--- src/rtl/data_mem_arbiter.sv ---
// data_mem_arbiter: round-robin arbiter that shares a byte-wide data memory
// between two 64-bit requesters. Each doubleword access is serialised into
// BYTES little-endian beats (byte k at base+k, wrapping at the top of memory).
//
// Optional build macro DATA_MEM_ARBITER_ALIGN_CHECK_EN: when defined, a
// request whose addr[2:0] is non-zero is rejected without touching memory,
// answered one cycle after accept with reqN_err=1 and reqN_done=1.
//
// state | meaning
// ------+------------------------------------------------------------
// IDLE  | waiting for a request; arbitration and ready are live
// XFER  | one memory beat per cycle, beat_cnt counts remaining beats
// DONE  | completion pulse on the served port, then back to IDLE
module data_mem_arbiter #(
    parameter int AW    = 6,
    parameter int BYTES = 8
) (
    input  logic                 CLK,
    input  logic                 RST,
    input  logic                 req0_valid,
    input  logic                 req0_we,
    input  logic [AW-1:0]        req0_addr,
    input  logic [BYTES*8-1:0]   req0_wdata,
    output logic                 req0_ready,
    output logic                 req0_done,
    output logic [BYTES*8-1:0]   req0_rdata,
    output logic                 req0_err,
    input  logic                 req1_valid,
    input  logic                 req1_we,
    input  logic [AW-1:0]        req1_addr,
    input  logic [BYTES*8-1:0]   req1_wdata,
    output logic                 req1_ready,
    output logic                 req1_done,
    output logic [BYTES*8-1:0]   req1_rdata,
    output logic                 req1_err,
    output logic [AW-1:0]        mem_addr,
    output logic                 mem_we,
    output logic [7:0]           mem_wdata,
    input  logic [7:0]           mem_rdata,
    output logic                 busy
);
    localparam int DW = BYTES * 8;
    localparam int CW = (BYTES > 1) ? $clog2(BYTES) : 1;
    localparam logic [CW-1:0] BEAT_LOAD = CW'(BYTES - 1);

    typedef enum logic [1:0] {IDLE, XFER, DONE} state_t;

    state_t          state, state_nxt;
    logic [CW-1:0]   beat_cnt;
    logic            last_grant;
    logic            lat_we;
    logic            lat_port;
    logic [DW-1:0]   wshift;
    logic [DW-1:0]   rbuf;
    logic            grant0, grant1, accept, sel_port, sel_we, misalign;
    logic [AW-1:0]   sel_addr;
    logic [DW-1:0]   sel_wdata;

    assign busy = (state != IDLE);

    // Round-robin grant: on a tie the port that did not win last time goes first.
    always_comb begin
        grant0     = req0_valid & (~req1_valid | last_grant);
        grant1     = req1_valid & (~req0_valid | ~last_grant);
        req0_ready = (state == IDLE) & ~RST & grant0;
        req1_ready = (state == IDLE) & ~RST & grant1;
        accept     = req0_ready | req1_ready;
        sel_port   = grant1;
        sel_we     = sel_port ? req1_we    : req0_we;
        sel_addr   = sel_port ? req1_addr  : req0_addr;
        sel_wdata  = sel_port ? req1_wdata : req0_wdata;
        misalign   = 1'b0;
`ifdef DATA_MEM_ARBITER_ALIGN_CHECK_EN
        misalign   = (sel_addr[2:0] != 3'd0);
`endif
    end

    // Next-state logic.
    always_comb begin
        state_nxt = state;
        case (state)
            IDLE:    if (accept) state_nxt = misalign ? DONE : XFER;
            XFER:    if (beat_cnt == '0) state_nxt = DONE;
            DONE:    state_nxt = IDLE;
            default: state_nxt = IDLE;
        endcase
    end

    // State register.
    always_ff @(posedge CLK) begin
        if (RST) state <= IDLE;
        else     state <= state_nxt;
    end

    // Datapath: latch request, drive memory beats, assemble read word, pulse done.
    always_ff @(posedge CLK) begin
        if (RST) begin
            beat_cnt   <= '0;
            last_grant <= 1'b1;
            lat_we     <= 1'b0;
            lat_port   <= 1'b0;
            wshift     <= '0;
            rbuf       <= '0;
            mem_addr   <= '0;
            mem_we     <= 1'b0;
            mem_wdata  <= 8'h00;
            req0_done  <= 1'b0;
            req1_done  <= 1'b0;
            req0_rdata <= '0;
            req1_rdata <= '0;
            req0_err   <= 1'b0;
            req1_err   <= 1'b0;
        end else begin
            req0_done  <= 1'b0;
            req1_done  <= 1'b0;
            req0_rdata <= '0;
            req1_rdata <= '0;
            req0_err   <= 1'b0;
            req1_err   <= 1'b0;
            case (state)
                IDLE: begin
                    if (accept) begin
                        last_grant <= sel_port;
                        lat_port   <= sel_port;
                        lat_we     <= sel_we;
                        beat_cnt   <= BEAT_LOAD;
                        if (misalign) begin
                            if (sel_port) begin
                                req1_done <= 1'b1;
                                req1_err  <= 1'b1;
                            end else begin
                                req0_done <= 1'b1;
                                req0_err  <= 1'b1;
                            end
                        end else begin
                            mem_addr  <= sel_addr;
                            mem_we    <= sel_we;
                            mem_wdata <= sel_we ? sel_wdata[7:0] : 8'h00;
                            wshift    <= sel_wdata >> 8;
                        end
                    end
                end
                XFER: begin
                    // Bytes shift in from the top so byte 0 ends up in the low lane.
                    rbuf <= {mem_rdata, rbuf[DW-1:8]};
                    if (beat_cnt == '0) begin
                        mem_we    <= 1'b0;
                        mem_wdata <= 8'h00;
                        if (lat_port) begin
                            req1_done  <= 1'b1;
                            req1_rdata <= lat_we ? '0 : {mem_rdata, rbuf[DW-1:8]};
                        end else begin
                            req0_done  <= 1'b1;
                            req0_rdata <= lat_we ? '0 : {mem_rdata, rbuf[DW-1:8]};
                        end
                    end else begin
                        beat_cnt  <= beat_cnt - CW'(1);
                        mem_addr  <= mem_addr + AW'(1);
                        mem_wdata <= lat_we ? wshift[7:0] : 8'h00;
                        wshift    <= wshift >> 8;
                    end
                end
                default: ;
            endcase
        end
    end
endmodule

--- config.mk ---
export PLATFORM = asap7
export DESIGN_NAME = data_mem_arbiter
export DESIGN_NICKNAME = d
export VERILOG_FILES = /design/src/rtl/data_mem_arbiter.sv
export SDC_FILE = /design/constraint.sdc
export NUM_CORES = 1
export LEC_CHECK = 0
export BUFFER_PORTS_ARGS = -buffer_cell BUFx2_ASAP7_75t_R
export CORE_MARGIN = 2.5
export CORE_UTILIZATION = 59
export CORNER = TC
export DETAILED_ROUTE_END_ITERATION = 6
export PLACE_DENSITY = 0.95
export SYNTH_ARGS = -nofsm -noshare
export SYNTH_HDL_FRONTEND = slang
export SYNTH_SLANG_ARGS = --single-unit
--- constraint.sdc ---
# times in ps, capacitances in fF
create_clock -name CLK -period 640 [get_ports CLK]
set_clock_uncertainty 5 [all_clocks]
set_input_delay 160 -clock CLK [delete_from_list [all_inputs] [get_ports CLK]]
set_output_delay 160 -clock CLK [all_outputs]
set_load 5 [all_outputs]
After elaboration in Yosys (flattened, before gate mapping) --
Index checks and enable logic that the tools add are counted.
Cells by class: add/sub/neg operators 2, eq/ne operators 4, mux-type cells 26, bitwise logic cells 15, reductions and logical operators 12
Operators by type and width (count):
- two-way mux 64 bit | 4
- one-hot mux 64 bit (2 select lines) | 1
- two-way mux 8 bit | 4
- two-way mux 6 bit | 3
- one-hot mux 8 bit (2 select lines) | 1
- one-hot mux 6 bit (2 select lines) | 1
- OR reduction 4 bit | 2
- NOT 1 bit | 7
- adder 6 x 1 -> 6 bit, second input constant | 1
- two-way mux 3 bit | 2
- != test 2 bit, second input constant | 3
- one-hot mux 3 bit (2 select lines) | 1
- AND reduction 2 bit | 3
- AND reduction 3 bit | 2
- bitwise AND 1 bit | 5
- two-way mux 1 bit | 5
- two-way mux 2 bit | 2
- one-hot mux 2 bit (2 select lines) | 1
- nonzero test 2 bit | 2
- logical NOT 3 bit | 1
- bitwise OR 1 bit | 3
- OR reduction 3 bit | 1
- subtractor 3 x 1 -> 3 bit, second input constant | 1
- == test 2 x 1 -> 1 bit, second input constant | 1
- other kinds (2) | 2
Storage, ports and cells: bits in registers 281, input port bits 154, output and inout port bits 150, logic and storage cells 73

Logic depth before layout (Yosys ltp) --
Gate-level depths: netlist of the first run.
depth in word-level cells 7, mapped depth 9, mapped depth without buffers 5

Worst setup path before layout of the first run --
OpenSTA, ideal clock, no wires.
path type input to output, from input RST, to output req0_ready, data arrival time 287.1 ps, required time 475.0 ps, slack 187.9 ps, stages 5, buffers on the path 2, path through BUFx6f > INVx1 > BUFx2 > AND2x2 > AND3x1
Between the ends: longest elaborated chain between the ends 3
Ends and longest elaborated chain:
- start, declared | line 19 | input logic RST,
- NOT 1 bit | line 65 | req0_ready = (state == IDLE) & ~RST & grant0;
- bitwise AND 1 bit (2 in series) | line 65
- end, declared | line 24 | output logic req0_ready,
No other way between the ends.

Final worst setup path of the first run --
from input RST, to output req1_ready
Between the ends: longest elaborated chain between the ends 3
Ends and longest elaborated chain:
- NOT 1 bit | line 66 | req1_ready = (state == IDLE) & ~RST & grant1;
- bitwise AND 1 bit (2 in series) | line 66
- end, declared | line 32 | output logic req1_ready,
No other way between the ends.

==> results of run 1 <==
[layout make-up]
cell class                 count  share of cell area [%]
tie                            2                 0.04773
inverter                     226                   5.425
clock buffer                  48                   3.882
clock inverter                 1                 0.03977
timing repair buffer         313                   12.58
sequential                   265                   42.16
multi-input combinational    615                   34.00
tap                          118                   1.877
[cell families after synthesis]
kind of cell	share of synthesized area (%)
AOI/OAI and AO/OA	18.60
other	0.02775
DFF	49.03
and+or+nand+nor	20.94
buffers and inverters	11.40
[cell usage after synthesis, types with 14 or more instances]
cell	instances
DFFHQNx1	265
INVx1	224
AND2x2	134
NOR2x1	100
OA211x2	81
BUFx2	73
NAND2x1	72
OR3x1	54
AO221x1	51
AO32x1	48
OA21x2	22
AOI21x1	14
[stage by stage]
step	hold slack, ps	utilization [%]	worst slack [ps]
after floorplan	47.20	-	187.9
after global placement	48.48	68.02	123.2
after detailed placement	48.86	68.02	121.1
after CTS	45.43	70.79	115.0
after global routing	47.30	70.79	106.3
final	45.17	70.79	117.7
[worst paths after layout]
check | start | end | slack, ps | depth (start not counted)
max reg2reg | state[1]$_SDFFE_PP0P_ | wshift[33]$_SDFFE_PP0P_ | 197 | 6
max | RST | req1_ready | 118 | 5
min reg2reg | rbuf[49]$_SDFFE_PP0P_ | req0_rdata[41]$_SDFF_PP0_ | 45 | 1
min | rbuf[49]$_SDFFE_PP0P_ | req0_rdata[41]$_SDFF_PP0_ | 45 | 1
[metal layers]
metal / vias up / track usage [%] / share of wire, %
M5: 0 / 3.827 / 7.0
M2: 5682 / 17.92 / 30
M4: 208 / 6.287 / 17
M6: 0 / 0 / 0
M7: - / 0 / 0
M3: 888 / 19.22 / 47
M1: 4393 / - / -
[sequential cells by signal (all words and copies together) (netlist names)]
register and cells:
lat_we 1, mem_addr 6, rbuf 56, wshift 56, lat_port 1, mem_wdata 8
req1_done 1, req0_done 1, req1_rdata 64, mem_we 1, req0_rdata 64, state 2
last_grant 1, beat_cnt 3
[cells in the final DEF (no fill, tap or decap), types with 22 or more instances in the layout]
cell,n
OA21x2,22
INVx1,223
DFFHQNx1,265
OR3x1,54
AO32x1,48
AND2x2,134
AO221x1,51
BUFx8,26
OA211x2,81
NAND2x1,72
BUFx2,308
NOR2x1,100
[power breakdown]
group / total, mW / leakage, nW / internal (mW) / switching [mW]
registers: 0.574 / 58.7 / 0.546 / 0.0282
logic: 0.196 / 92.2 / 0.0924 / 0.103
clock network: 0.368 / 9.44 / 0.205 / 0.163
total: 1.14 / 160 / 0.843 / 0.295
[worst max-delay path: cells and delay by family]
kind	cells	cell delay (ps)
simple gates	2	62
buf+inv	3	129
==> impl_metrics.json, run 1 <==
{
  "final-seq-area_sq_um": 77.27,
  "async_reset_ff_share_pct": 0,
  "end_kind": "primary output",
  "wl_m2_microns": 1139,
  "total_power_mw": 1.138,
  "die-area_sq_um": 455.5,
  "stdcell_count": 1588,
  "synth_ff_type": "DFFHQNx1",
  "io_pins": 304,
  "vias": 11171,
  "clkTransAtPathRegs_ps": 17,
  "rows": 59,
  "cts_tree": "done",
  "cp_cell_sequence": "BUFx2 > INVx2 > AND2x2 > AND2x2 > BUFx2",
  "grt_pass1_vias": 10237,
  "cts-root-buf": "BUFx4",
  "clk-insertion-delay-late_ps": 100,
  "core_sq_um": 258.9,
  "final_hold_viol_count": 0,
  "hold_class": "flop to flop",
  "drt-vias-per-instance": 7.035,
  "drc_errors": 0,
  "wl_microns": 3845,
  "worst_ep_required_time_ps": 475,
  "wl_m3_microns": 1791,
  "post-place-cells": 1539,
  "cts.sinks": 265,
  "grt_max_degree": 73,
  "arrival_ps": 357,
  "diodes": 0,
  "portBuffers": 301,
  "max-cap-violations": 0,
  "ys_ff_latch": 265,
  "setup_viol": 0,
  "hpwl_microns": 2906,
  "power_density_nw_per_um2": 6208,
  "layout.nets": 1606,
  "design_area_sq_um": 183.3,
  "grt_overflow": 0,
  "synth_cells": 1198,
  "worst-path-max-fanout": 22,
  "die_width_microns": 21.34,
  "cts_made_buffers": 29,
  "tns_ps": 0,
  "synth_top_area_cell": "DFFHQNx1",
  "drtIter0Drc": 413,
  "ir_drop_uv": 3537,
  "multi_input_area_sq_um": 62.31,
  "initial_core_util_pct": 60.86,
  "die_y_microns": 21.34,
  "drtPass1Iterations": 4,
  "rsz0062_at_grt": "no",
  "cp_slowest_cell": "INVx2",
  "routedWlPerCell_microns": 2.421,
  "ys_types": 30,
  "tightest_slew_ps": 223.6,
  "fin_crit_ps": 522.3,
  "track_usage_pct": 9.631,
  "gp_congestion": 0.5585,
  "clock_path_buffers": 3,
  "synth_warnings": 1,
  "ant_nets": 0,
  "slew_headroom_pct": 30.12,
  "final_layout_size_suffix_gt1_share_pct": 41.43,
  "syn_area_sq_um": 157.6,
  "synth_area_leaders": "DFFHQNx1 (49%), AND2x2 (7.4%), INVx1 (6.2%)",
  "crit_type": "primary input to primary output",
  "cp_slowest_stage_delay_ps": 53,
  "status": "finished, final reports clean",
  "seq_area_frac_synth_pct": 49.03,
  "synth.avg_cell_area_sq_um": 0.1315,
  "area_delta_synth_final_pct": 16.31,
  "p_leak_nw": 160.4,
  "synth_top_area_share_pct": 49.03,
  "post-route-period-util_pct": 81.62,
  "max_freq_mhz": 1914,
  "cts_htree_levels": 1,
  "place_area_sq_um": 176.1,
  "cts_resized": 0,
  "hold_buffers": 0,
  "grt_pass1_wl_microns": 5676,
  "nFillCells": 1154,
  "postCtsSetupRepairBufs": 0,
  "startpoint_type": "primary input",
  "slew_viol_final": 0,
  "dr_wl_m4_microns": 645
}
Note: power is estimated with default switching activity, not from simulation.
==> run 2: changes to the inputs <==
ABC_AREA = 1   (was default)
CORE_UTILIZATION = 50   (was 59)
PLACE_DENSITY = 0.9   (was 0.95)
clock period = 455 ps   (was 640 ps; I/O delays follow)
==> run 2 against run 1 <==
Against the previous run:
- hold slack got worse by 13 ps
- largest cell class unchanged
- synthesized cell count is 15% higher
- area after synthesis is 9.9% higher
- wire length down 0.34%
- sequential share of layout area shrank 4.2 points
- clock power rose by 57%
- clock-buffer cell count rose by 2
- utilization shrank 11 points
==> impl_metrics.json, run 2 <==
{
  "portBuffers": 301,
  "synth.avg_cell_area_sq_um": 0.1256,
  "grt_pass1_wl_microns": 5878,
  "seq_area_frac_synth_pct": 44.62,
  "grt_max_degree": 104,
  "crit_type": "flop to primary output",
  "reg2reg_slack_ps": 92,
  "max-cap-violations": 0,
  "status": "finished, final reports clean",
  "synth_warnings": 1,
  "post-place-cells": 1754,
  "startpoint_type": "flop",
  "routedWlPerCell_microns": 2.118,
  "power_density_nw_per_um2": 8332,
  "post-route-period-util_pct": 88.90,
  "max_freq_mhz": 2472,
  "postCtsSetupRepairBufs": 0,
  "worst_ep_required_time_ps": 336,
  "end_kind": "primary output",
  "cts_htree_levels": 1,
  "cts-root-buf": "BUFx4",
  "pre_cts_ws_ps": 58.31,
  "total_power_mw": 1.697,
  "drt-vias-per-instance": 6.311,
  "final_hold_viol_count": 0,
  "drtPass1Iterations": 5,
  "vias": 11416,
  "clk-insertion-delay-late_ps": 102,
  "rows": 68,
  "hold_buffers": 0,
  "core_sq_um": 340.1,
  "wl_m2_microns": 1342,
  "die-area_sq_um": 557.4,
  "synth_ff_type": "DFFHQNx1",
  "wl_microns": 3832,
  "p_clk_share_pct": 34.0,
  "p_int_mw": 1.224,
  "ys_types": 28,
  "sw_frac_of_total_pct": 27.83,
  "p_sw_uw": 472.1,
  "reg.largest.list": "req0_rdata: 64 flops, req1_rdata: 64 flops",
  "synth_top_area_cell": "DFFHQNx1",
  "final_cell_mix": "BUFx2 (309), NOR2x1 (290), DFFHQNx1 (264)",
  "grt_overflow": 0,
  "tightest_slew_ps": 260.0,
  "hpwl_microns": 3059,
  "tns_ps": 0,
  "worst_slack_ps": 50.50,
  "gp_congestion": 0.5480,
  "hold_class": "primary input to flop",
  "grt_pass1_vias": 10944,
  "synth_most_common_cell": "NOR2x1",
  "layout_commonest_cell": "BUFx2",
  "ir_drop_uv": 2321,
  "synth_top_area_share_pct": 44.62,
  "combinationalPowerShare_pct": 19.4,
  "initial_core_util_pct": 50.93,
  "die_y_microns": 23.61,
  "slew_viol_final": 0,
  "p_leak_nw": 173.5,
  "io_pins": 304,
  "sequentialPowerShare_pct": 46.7,
  "cts_resized": 0,
  "drtIter0Drc": 285,
  "synthTopCellsByCount": "NOR2x1 (290), DFFHQNx1 (265), INVx1 (255)",
  "slew_headroom_pct": 18.75,
  "synth_cells": 1379,
  "wl_m3_microns": 1713,
  "rsz0062_at_grt": "no",
  "dr_wl_m4_microns": 587,
  "cts.sinks": 265,
  "area_delta_synth_final_pct": 17.58,
  "track_usage_pct": 8.039,
  "ant_nets": 0,
  "synth_area_leaders": "DFFHQNx1 (45%), NOR2x1 (15%), AOI21x1 (6.5%)",
  "syn_area_sq_um": 173.2,
  "setup_viol": 0,
  "clock_path_buffers": 3,
  "final_layout_size_suffix_gt1_share_pct": 31.44,
  "async_reset_ff_share_pct": 0,
  "stdcell_count": 1809,
  "cts_made_buffers": 30,
  "ys_ff_latch": 265,
  "layout.nets": 1804,
  "die_width_microns": 23.61,
  "drc_errors": 0,
  "fin_crit_ps": 404.5,
  "arrival_ps": 286,
  "worst-path-max-fanout": 3,
  "clkTransAtPathRegs_ps": 17,
  "cts_tree": "done",
  "diodes": 0
}
[run 2: kinds of logic after synthesis]
logic type / share of synthesized area (%)
DFF: 44.62
AOI/OAI and AO/OA: 22.96
xor gates and xnor gates: 0.2778
other: 0.02526
and+or+nand+nor: 21.40
buffers and inverters: 10.72
[run 2: metal layers]
metal	up-vias	global-route usage, %	part of all wire, %
M4	155	5.398	15
M3	661	15.48	45
M7	-	0	0
M1	4759	-	-
M5	4	2.297	4.9
M6	0	0	0
M2	5837	16.23	35
[run 2: final timing paths]
check,startpoint,end,depth (start not counted)
setup / recovery,state[0]$_SDFFE_PP0P_,req0_ready,4
hold / removal,mem_rdata[4],rbuf[60]$_SDFFE_PP0P_,2
setup reg to reg,state[1]$_SDFFE_PP0P_,wshift[24]$_SDFFE_PP0P_,6
hold reg to reg,rbuf[14]$_SDFFE_PP0P_,rbuf[14]$_SDFFE_PP0P_,1
[run 2: critical path, stage by stage (launching register included)]
cell      delay, ps
DFFHQNx1         73
NAND2x2          27
NOR2x1           22
AND2x2           32
BUFx2            29
[run 2: final cells by class]
class / count / area (sq um)
clock buffers: 50 / 7.917
multi-input cells: 764 / 77.30
inverters: 258 / 11.42
flip-flops and latches: 265 / 77.30
repair buffers: 329 / 25.27
well taps: 136 / 3.966
tie cells: 2 / 0.08748
fillers: 1586 / 136.4
clock inverters: 5 / 0.3645
[run 2: through the flow]
stage               instance area, sq um  util [%]  hold slack (ps)
finish                             203.6     59.88            31.80
global route                       203.6     59.88            24.48
CTS                                203.6     59.88            28.71
detailed placement                 195.3     57.44            47.69
global placement                   195.3     57.44            47.17
floorplan                          173.2         -            45.78
[run 2: power by group through the flow]
stage               logic [mW]  registers [mW]  clock network, mW
floorplan                0.277           0.810                  0
detailed placement       0.329           0.816                  0
CTS                      0.330           0.793              0.579
finish                   0.328           0.792              0.576
global placement         0.325           0.815                  0
global route             0.346           0.794              0.603
